$ cat config.mk
export PLATFORM = ihp-sg13g2
export DESIGN_NAME = sort4_ctrl
export DESIGN_NICKNAME = d
export VERILOG_FILES = /design/src/rtl/sort4_ctrl.sv
export SDC_FILE = /design/constraint.sdc
export NUM_CORES = 1
export LEC_CHECK = 0
export BUFFER_PORTS_ARGS = -buffer_cell sg13g2_buf_2
export CAP_MARGIN = 20
export CORE_MARGIN = 24
export CORE_UTILIZATION = 32
export CTS_BUF_LIST = sg13g2_buf_2 sg13g2_buf_4 sg13g2_buf_8
export DETAILED_ROUTE_END_ITERATION = 7
export GPL_ROUTABILITY_DRIVEN = 0
export PLACE_DENSITY = 0.49
export SLEW_MARGIN = 10
export SYNTH_ARGS = -nofsm -noshare
export SYNTH_HDL_FRONTEND = slang
export SYNTH_SLANG_ARGS = --single-unit
$ cat constraint.sdc
create_clock -name clk -period 2.5 [get_ports clk]
set_clock_uncertainty 0.2 [all_clocks]
set_input_delay 0.125 -clock clk [delete_from_list [all_inputs] [get_ports clk]]
set_output_delay 0.125 -clock clk [all_outputs]
set_load 0.01 [all_outputs]
$ cat src/rtl/sort4_ctrl.sv
// sort4_ctrl: loads four 4-bit words, bubble-sorts them in place with a fixed
// six-compare schedule through a single magnitude comparator, then drains them
// in sorted order over a valid/ready stream.
// Optional build macro: SORT4_DESCENDING_EN (descending order when defined).

module comp (
  input  logic [3:0] a,
  input  logic [3:0] b,
  output logic [2:0] y
);
  // y[2]: a>b, y[1]: a==b, y[0]: a<b
  assign y = {a > b, a == b, a < b};
endmodule

module sort4_ctrl (
  input  logic       clk,
  input  logic       rst,
  input  logic       in_valid,
  output logic       in_ready,
  input  logic [3:0] in_data,
  output logic       out_valid,
  input  logic       out_ready,
  output logic [3:0] out_data,
  output logic       busy,
  output logic [2:0] swap_cnt
);

  typedef enum logic [1:0] {
    LOAD  = 2'd0,
    SORT  = 2'd1,
    DRAIN = 2'd2
  } state_t;

  state_t     state, state_nxt;
  logic [3:0] mem [4];
  logic [1:0] ld_idx;
  logic [1:0] rd_idx;
  logic [1:0] pass;
  logic [1:0] j;
  logic [1:0] jp1;
  logic [2:0] cmp_y;
  logic       do_swap;
  logic       last_in_pass;
  logic       last_cmp;

  assign jp1          = j + 2'd1;
  assign last_in_pass = (j == (2'd2 - pass));
  assign last_cmp     = (pass == 2'd2);

  // The only ordering decision in the block: mem[j] versus mem[j+1]
  comp u_comp (
    .a (mem[j]),
    .b (mem[jp1]),
    .y (cmp_y)
  );

  // Full-code match keeps equal elements unswapped and uses every comparator bit
`ifdef SORT4_DESCENDING_EN
  assign do_swap = (cmp_y == 3'b001);
`else
  assign do_swap = (cmp_y == 3'b100);
`endif

  // Outputs decode straight from registered state/data, no input-to-output paths
  assign in_ready  = (state == LOAD);
  assign out_valid = (state == DRAIN);
  assign busy      = (state != LOAD);
  assign out_data  = (state == DRAIN) ? mem[rd_idx] : 4'd0;

  // State register
  always_ff @(posedge clk) begin
    if (rst) state <= LOAD;
    else     state <= state_nxt;
  end

  // Next-state logic
  always_comb begin
    state_nxt = state;
    case (state)
      LOAD:    if (in_valid && ld_idx == 2'd3) state_nxt = SORT;
      SORT:    if (last_cmp) state_nxt = DRAIN;
      DRAIN:   if (out_ready && rd_idx == 2'd3) state_nxt = LOAD;
      default: state_nxt = LOAD;
    endcase
  end

  // Datapath: load, compare-and-swap schedule, drain pointer
  always_ff @(posedge clk) begin
    if (rst) begin
      ld_idx   <= 2'd0;
      rd_idx   <= 2'd0;
      pass     <= 2'd0;
      j        <= 2'd0;
      swap_cnt <= 3'd0;
      for (int i = 0; i < 4; i++) mem[i] <= 4'd0;
    end else begin
      case (state)
        LOAD: begin
          if (in_valid) begin
            mem[ld_idx] <= in_data;
            ld_idx      <= ld_idx + 2'd1;
            if (ld_idx == 2'd0) swap_cnt <= 3'd0;
          end
        end
        SORT: begin
          if (do_swap) begin
            mem[j]   <= mem[jp1];
            mem[jp1] <= mem[j];
            swap_cnt <= swap_cnt + 3'd1;
          end
          if (last_cmp) begin
            pass <= 2'd0;
            j    <= 2'd0;
          end else if (last_in_pass) begin
            pass <= pass + 2'd1;
            j    <= 2'd0;
          end else begin
            j <= jp1;
          end
        end
        DRAIN: begin
          if (out_ready) rd_idx <= rd_idx + 2'd1;
        end
        default: ;
      endcase
    end
  end

endmodule

== Word-level counts from Yosys, hierarchy flattened ==
Memory sizes are Yosys's and may differ from the RTL's. A register that Yosys moved wholly into a read port is not among the register bits.
Cells that the tools add are included.

* RAM bits: 16
* Word-level logic and storage cells: 80
* Register bits: 13
* Output and inout port bits: 10
* Memories kept: 1
* Input port bits: 8

{| class="wikitable"
|+ Memory list
! memory !! depth !! width !! rd ports !! clocked after Yosys merged registers in !! write ports !! RTL line !! text
|-
| mem || 4 || 4 || 3 || 2 || 4 || 35 || <nowiki>logic [3:0] mem [4];</nowiki>
|}

* Muxes and demuxes: 36
* Reduce and logical (&&, ||, !) cells: 15
* Add/subtract/negate cells: 6
* Magnitude comparators: 2
* Equal/unequal tests: 14

{| class="wikitable"
|+ Operator list
! kind !! count
|-
| $mux W2 || 14
|-
| $mux W4 || 4
|-
| $mux W1 || 13
|-
| $reduce_or A4 Y1 || 3
|-
| $mux W3 || 3
|-
| $add A2 B1 Y2 const B || 4
|-
| $eq A2 B2 Y1 const B || 4
|-
| $ne A2 B1 Y1 const B || 3
|-
| $ne A2 B2 Y1 const B || 3
|-
| $pmux W2 S3 || 1
|-
| $pmux W3 S2 || 1
|-
| $reduce_and A2 Y1 || 3
|-
| $reduce_bool A2 Y1 || 3
|-
| $eq A4 B4 Y1 || 1
|-
| $gt A4 B4 Y1 || 1
|-
| $logic_not A2 Y1 || 2
|-
| $lt A4 B4 Y1 || 1
|-
| $reduce_and A4 Y1 || 1
|-
| $add A3 B1 Y3 const B || 1
|-
| $eq A3 B3 Y1 const B || 1
|-
| $reduce_and A3 Y1 || 1
|-
| $eq A2 B1 Y1 const B || 1
|-
| $eq A2 B2 Y1 || 1
|-
| $logic_and A1 B1 Y1 || 2
|-
| $sub A2 B2 Y2 const A || 1
|}

== Logic depth before layout (Yosys ltp) ==
Gate-level depths: netlist of run 1.
An unclocked memory read counts as a cell.

* Depth after elaboration: 10
* Gate-level depth with buffers: 9
* Mapped depth without buffers: 8

== Modules after synthesis ==
From an unflattened synthesis of run 1, not the netlist that was laid out.

* Cell total of the unflattened synthesis: 259
* Area, all modules: 4221.8 sq um

{| class="wikitable"
|+ Modules (own cells, without submodules)
! module !! cells each !! sequential area each (sq um) !! instances !! area an instance (sq um)
|-
| sort4_ctrl || 238 || 1616.6 || 1 || 4013.2
|-
| comp || 21 || 0.0 || 1 || 208.7
|}

== Least setup slack after synthesis of run 1 ==
Ideal clock, no wire load.

* Path type: register to register
* Start point: reg j[1]
* End point: mem mem[3][3]
* Path buffers: 0
* Cell stages (with the launch flop): 9
* Required time: 2.178 ns
* Setup time: 0.122 ns
* Slack: 0.568 ns
* Data arrival time: 1.610 ns
* Clock period less this slack: 1.932 ns
* Cell sequence: dfrbpq_1 mux4_1 nand2b_2 a221oi_1 nor2_1 o21ai_1 a221oi_1 mux2_1 mux2_1

{| class="wikitable"
|+ RTL lines
! item !! RTL line !! text
|-
| from (decl) || 39 || <nowiki>logic [1:0] j;</nowiki>
|-
| from (signal assigned) || 118 || <nowiki>j <= jp1;</nowiki>
|-
| to (decl) || 35 ||
|}

==> results.sh, run 1 <==
export IMPL_status="finished, final reports clean"
export IMPL_worstPathMaxFanout=7
export IMPL_hold_viol_final=0
export IMPL_antenna_cells=0
export IMPL_grt_pass1_vias=1815
export IMPL_rr_worst_depth=9
export IMPL_routedWlPerCell_um=26.8
export IMPL_synth_seq_cells=33
export IMPL_fin_ws_ns=0.196
export IMPL_grt_pass1_wl_mm=12.1
export IMPL_holdPathStages=5
export IMPL_timing_rr_end="mem[3][0]$_DFFE_PP_"
export IMPL_dr_pass1_iters=4
export IMPL_critPathLaunchType="flop"
export IMPL_cp_num_cells=9
export IMPL_fin_crit_ns=2.30
export IMPL_first_iter_violations=89
export IMPL_final_max_slew_viol_count=0
export IMPL_hold_path_end="mem[2][3]$_DFFE_PP_"
export IMPL_hold_slack_ns=0.0510
export IMPL_internal_power_w=0.000898
export IMPL_cpMostUsedCell="mux2_1"
export IMPL_r2r_slack_ns=0.20
export IMPL_p_sw_share_pct=16.5
export IMPL_drt_total_wl_mm=7.76
export IMPL_synth_area_leaders="dfrbpq_1 42%, mux4_1 12%, nand2_1 5.0%"
export IMPL_htree_levels=3
export IMPL_start_util_pct=33.0
export IMPL_fin_crit_sh_pct=92.2
export IMPL_p_leak_nw=458
export IMPL_finalSetupViolations=0
export IMPL_cts_tree="done"
export IMPL_seq_power_share_pct=68.5
export IMPL_maxSlewHeadroom_pct=80.8
export IMPL_dp_slack_ns=0.234
export IMPL_final_area_mm2=0.00439
export IMPL_path_buf_inv=1
export IMPL_clkPwrFrac_pct=25.3
export IMPL_die_area_mm2=0.0247
export IMPL_cts_root_buf="buf_4"
export IMPL_synth_top_cell_area_share_pct=42.5
export IMPL_die_h_um=157
export IMPL_required_ns=2.41
export IMPL_via_count=1788
export IMPL_yosys_area_top_type="dfrbpq_1"
export IMPL_clkSlewWorstSetupHoldPaths_ns=0.04
export IMPL_end_kind="flop"
export IMPL_insertion_delay_ns=0.23
export IMPL_path_cells="mux4_1 > nor2b_1 > or2_2 > o21ai_1 > nand2_2 > buf_1 > a21o_2 > mux2_1 > mux2_1"
export IMPL_fin_util_pct=38.0
export IMPL_synth_cells=218
export IMPL_synth_ff_type="dfrbpq_1"
export IMPL_finalNetCount=292
export IMPL_crit_slowest_cell="mux4_1"
export IMPL_criticalPathCategory="flop to flop"
export IMPL_switchingPower_w=0.000178
export IMPL_io_pins=18
export IMPL_tns_ns=0
export IMPL_grt_max_degree=9
export IMPL_place_hpwl_mm=5.90
export IMPL_cts_sinks=33
export IMPL_cpPeakStageDelay_ns=0.34
export IMPL_rsz0062_at_grt="false"
export IMPL_cts_inserted_buffers=9
export IMPL_cts_resized=0
export IMPL_max_freq_ghz=0.434
export IMPL_drv_fanout=0
export IMPL_coreArea_mm2=0.0115
export IMPL_drv_cap=0
export IMPL_hp_start="in_data[3]"
export IMPL_arrival_ns=2.21
export IMPL_syn_cell_area_mm2=0.00381
export IMPL_powerDensity_mw_per_mm2=245
export IMPL_port_buffers=17
export IMPL_yosys_warnings=1
export IMPL_drive_gt1_share_pct=12.5
export IMPL_cts_buffer_depth=2
export IMPL_rows=28
export IMPL_cts_hold_buf=3
export IMPL_n_tap_cell=0
export IMPL_vdd_drop_max_mv=2.69
export IMPL_min_delay_path_class="primary input to flop"
export IMPL_grt_antenna_before_repair=0
export IMPL_ys_seq_area_share_pct=42.5
export IMPL_comb_power_share_pct=6.1
export IMPL_viasPerCell=6.19
export IMPL_synthToLayoutAreaGrowth_pct=15.1
export IMPL_ant_nets=0
export IMPL_grt_overflow=0
export IMPL_drc=0
export IMPL_die_x_um=157
export IMPL_yosysUniqueCellTypes=31
export IMPL_post_dp_cell_area_mm2=0.00417
export IMPL_avgSynthCellArea_um2=17.5
export IMPL_tightest_slew_ns=0.482
export IMPL_grt_util_all_layers_pct=4.61
export IMPL_critical_path_top_delay_family="multiplexers"
export IMPL_postCtsSetupBuffers=0
[layout make-up]
class,instances,area [um^2]
timing repair buffer,31,283
multi-input combinational,171,2050
inverter,5,27.2
clock inverter,7,38.1
tie,33,240
sequential,33,1620
clock buffer,9,131
fill,755,7150
[through the flow]
step,instances,power [W]
floorplan,250,0.000789
global placement,270,0.000809
detailed placement,270,0.000808
CTS,289,0.00109
global route,289,0.00112
finish,289,0.00108
[routing by layer]
| layer | wire (um) | vias up | track usage (%) |
|---|---|---|---|
| Metal2 | 4010 | 814 | 11.8 |
| Metal5 | 0 | - | 0 |
| Metal3 | 3490 | 41 | 7.14 |
| Metal4 | 263 | 0 | 0 |
| Metal1 | - | 933 | - |
[worst reg2reg max path: stages (launching register included)]
cell	delay (ns)
dfrbpq_1	0.29
mux4_1	0.34
nor2b_1	0.14
or2_2	0.16
o21ai_1	0.27
nand2_2	0.22
buf_1	0.15
a21o_2	0.18
mux2_1	0.12
mux2_1	0.11
[power by group through the flow]
stage          Clock (W)  Combinational (W)  Sequential (W)
2_1_floorplan          0          0.0000478        0.000741
3_3_place_gp           0          0.0000629        0.000746
3_5_place_dp           0          0.0000621        0.000746
4_1_cts         0.000284          0.0000652        0.000737
5_1_grt         0.000309          0.0000732        0.000738
6_report        0.000273          0.0000659        0.000738
[cell families (layout without fill, tap and decap cells)]
logic type                count (synthesis)  after routing  share of synthesized area, %
other                                     1             33                         0.191
xor gates and xnor gates                  7              7                          2.67
DFF                                      33             33                          42.5
buffers and inverters                    13             52                          3.53
muxes                                    20             20                          15.8
and+or+nand+nor                          99             99                          22.4
AOI/OAI and AO/OA                        45             45                          12.9
[cells in the final DEF (no fill, tap or decap), drive strengths merged]
| cell type | n |
|---|---|
| buf | 37 |
| dfrbpq | 33 |
| tiehi | 33 |
| nand2 | 27 |
| nor2 | 23 |
| a22oi | 16 |
| o21ai | 13 |
| mux4 | 12 |
| and2 | 12 |
| inv | 12 |
| nor2b | 11 |
| mux2 | 8 |
| a21o | 7 |
| nand3 | 6 |
| a21oi | 6 |
| nand4 | 5 |
| nand2b | 5 |
| xor2 | 4 |
| or2 | 4 |
| a221oi | 3 |
| xnor2 | 3 |
| dlygate4sd3 | 3 |
| nor3 | 2 |
| and3 | 2 |
| nor4 | 2 |
[cell usage after synthesis, types with 3 or more instances]
cell,instances
a21o_1,3
a21o_2,4
a21oi_1,5
a221oi_1,3
a22oi_1,16
and2_1,12
buf_1,5
buf_8,3
dfrbpq_1,33
inv_1,5
mux2_1,8
mux4_1,12
nand2_1,26
nand2b_1,3
nand3_1,6
nand4_1,5
nor2_1,23
nor2b_1,11
o21ai_1,13
or2_1,3
xnor2_1,3
xor2_1,4
[worst max-delay path by stage]
stage | start | endpoint
finish | flop | mem[3][0]$_DFFE_PP_
global route | flop | mem[3][0]$_DFFE_PP_
CTS | flop | mem[3][0]$_DFFE_PP_
detailed placement | flop | mem[3][0]$_DFFE_PP_
global placement | j[1]$_SDFFE_PP0P_ | mem[3][2]$_DFFE_PP_
floorplan | j[1]$_SDFFE_PP0P_ | mem[3][3]$_DFFE_PP_
No activity file was read; power rests on OpenSTA's default activity.
==> inputs of run 2 (changes only) <==
--- a/config.mk
+++ b/config.mk
@@ -7,7 +7,7 @@
 export LEC_CHECK = 0
 export BUFFER_PORTS_ARGS = -buffer_cell sg13g2_buf_2
 export CAP_MARGIN = 20
-export CORE_MARGIN = 24
+export CORE_MARGIN = 20
 export CORE_UTILIZATION = 32
 export CTS_BUF_LIST = sg13g2_buf_2 sg13g2_buf_4 sg13g2_buf_8
 export DETAILED_ROUTE_END_ITERATION = 7
==> run 2 against run 1 <==
  * Clock power rose by 1%
  * Routed wire length decreased by 2.1%
  * Via count down 2.3%
  * Clock-buffer cell count unchanged
  * Hold slack better by 0.017 ns
  * Highest routed layer unchanged
==> results.sh, run 2 (same netlist as run 1, synthesis figures left out) <==
export IMPL_internal_power_w=0.000899
export IMPL_die_h_um=149
export IMPL_io_pins=18
export IMPL_dp_cells=267
export IMPL_instances_no_fill=287
export IMPL_n_tap_cell=0
export IMPL_dr_pass1_iters=4
export IMPL_grt_pass1_wl_mm=11.6
export IMPL_place_hpwl_mm=5.79
export IMPL_cts_inserted_buffers=9
export IMPL_end_kind="flop"
export IMPL_die_area_mm2=0.0222
export IMPL_drv_fanout=0
export IMPL_crit_slowest_cell="mux4_1"
export IMPL_final_max_slew_viol_count=0
export IMPL_fin_crit_sh_pct=92.0
export IMPL_grt_pass1_vias=1789
export IMPL_critPathLaunchType="flop"
export IMPL_drt_total_wl_mm=7.60
export IMPL_p_leak_nw=459
export IMPL_rows=28
export IMPL_worstPathMaxFanout=8
export IMPL_finalSetupViolations=0
export IMPL_path_cells="mux4_1 > nand2b_1 > a221oi_1 > o21ai_1 > nand2_2 > buf_2 > a21o_2 > mux2_1 > mux2_1"
export IMPL_final_cell_mix="33 x dfrbpq_1, 33 x tiehi, 26 x nand2_1"
export IMPL_max_freq_ghz=0.435
export IMPL_cts_tree="done"
export IMPL_p_sw_share_pct=16.8
export IMPL_synthToLayoutAreaGrowth_pct=14.9
export IMPL_die_x_um=149
export IMPL_grt_max_degree=9
export IMPL_htree_levels=3
export IMPL_cts_sinks=33
export IMPL_grt_overflow=0
export IMPL_insertion_delay_ns=0.23
export IMPL_fin_crit_ns=2.30
export IMPL_required_ns=2.41
export IMPL_min_delay_path_class="primary input to flop"
export IMPL_seq_power_share_pct=68.2
export IMPL_via_count=1747
export IMPL_viasPerCell=6.09
export IMPL_clkSlewWorstSetupHoldPaths_ns=0.04
export IMPL_ant_nets=0
export IMPL_port_buffers=17
export IMPL_criticalPathCategory="flop to flop"
export IMPL_drive_gt1_share_pct=13.2
export IMPL_comb_power_share_pct=6.2
export IMPL_rsz0062_at_grt="false"
export IMPL_cpPeakStageDelay_ns=0.37
export IMPL_first_iter_violations=66
export IMPL_routedWlPerCell_um=26.5
export IMPL_grt_antenna_before_repair=0
export IMPL_maxSlewHeadroom_pct=80.7
export IMPL_finalNetCount=290
export IMPL_antenna_cells=0
export IMPL_tns_ns=0
export IMPL_arrival_ns=2.21
export IMPL_hold_viol_final=0
export IMPL_vdd_drop_max_mv=1.74
export IMPL_cts_resized=0
export IMPL_coreArea_mm2=0.0115
export IMPL_cts_root_buf="buf_4"
export IMPL_drc=0
export IMPL_powerDensity_mw_per_mm2=247
export IMPL_tightest_slew_ns=0.485
export IMPL_start_util_pct=33.2
export IMPL_r2r_slack_ns=0.20
export IMPL_status="finished, final reports clean"
export IMPL_drv_cap=0
export IMPL_cts_buffer_depth=2
export IMPL_report_power_total_w=0.00108
export IMPL_grt_util_all_layers_pct=4.93
export IMPL_clkPwrFrac_pct=25.6
export IMPL_cpMostUsedCell="mux2_1"
export IMPL_switchingPower_w=0.000182
run 2: what timing repair did:
| action | 4_1_cts | 5_1_grt |
|---|---|---|
| setup buffers | 0 | 1 |
| endpoints found under the setup margin | 0 | 4 |
| hold buffers | 3 | 0 |
| hold endpoints to repair | 7 | 0 |
run 2: power by group through the flow:
stage          Clock [W]  Combinational [W]  Sequential [W]
2_1_floorplan          0          0.0000478        0.000741
3_3_place_gp           0          0.0000628        0.000746
3_5_place_dp           0          0.0000617        0.000745
4_1_cts         0.000288          0.0000656        0.000737
5_1_grt         0.000317          0.0000735        0.000737
6_report        0.000277          0.0000669        0.000737
run 2: critical path, delay by kind of cell, from the launching register on:
| family | cells | cell delay, ns |
|---|---|---|
| compound gates | 3 | 0.69 |
| mux | 3 | 0.61 |
| simple gates | 2 | 0.21 |
| buf+inv | 1 | 0.14 |
| flops | 1 | 0.33 |
run 2: area by class of cell:
cell class	count	area, um^2
fillers	726	7110
multi-input cells	171	2050
flip-flops and latches	33	1620
repair buffers	29	272
tie cells	33	240
clock buffers	9	131
clock inverters	7	38.1
inverters	5	27.2
run 2: routing by layer:
layer	routed length, um	global-route usage (%)	share of wire (%)
Metal5	0	0	0
Metal4	192	0	2.5
Metal3	3550	8.01	47
Metal2	3860	12.2	51
run 2: final timing paths:
| check | start | to | cells after the start |
|---|---|---|---|
| worst max-delay path | flop | mem[3][0]$_DFFE_PP_ | 9 |
| worst min-delay path | in_data[1] | mem[1][1]$_DFFE_PP_ | 5 |
| worst max register to register | flop | mem[3][0]$_DFFE_PP_ | 9 |
| worst min register to register | mem[1][3]$_DFFE_PP_ | mem[1][3]$_DFFE_PP_ | 2 |
run 2: per-stage QoR:
step                worst slack, ns  hold WS (ns)  area [um^2]  util [%]
CTS                           0.125        0.0591         4370      38.0
global placement              0.129         0.108         4150      36.1
global route                 0.0542        0.0552         4370      38.1
finish                        0.200        0.0680         4370      38.1
detailed placement            0.149         0.111         4150      36.1
floorplan                     0.568        0.0793         4040         -
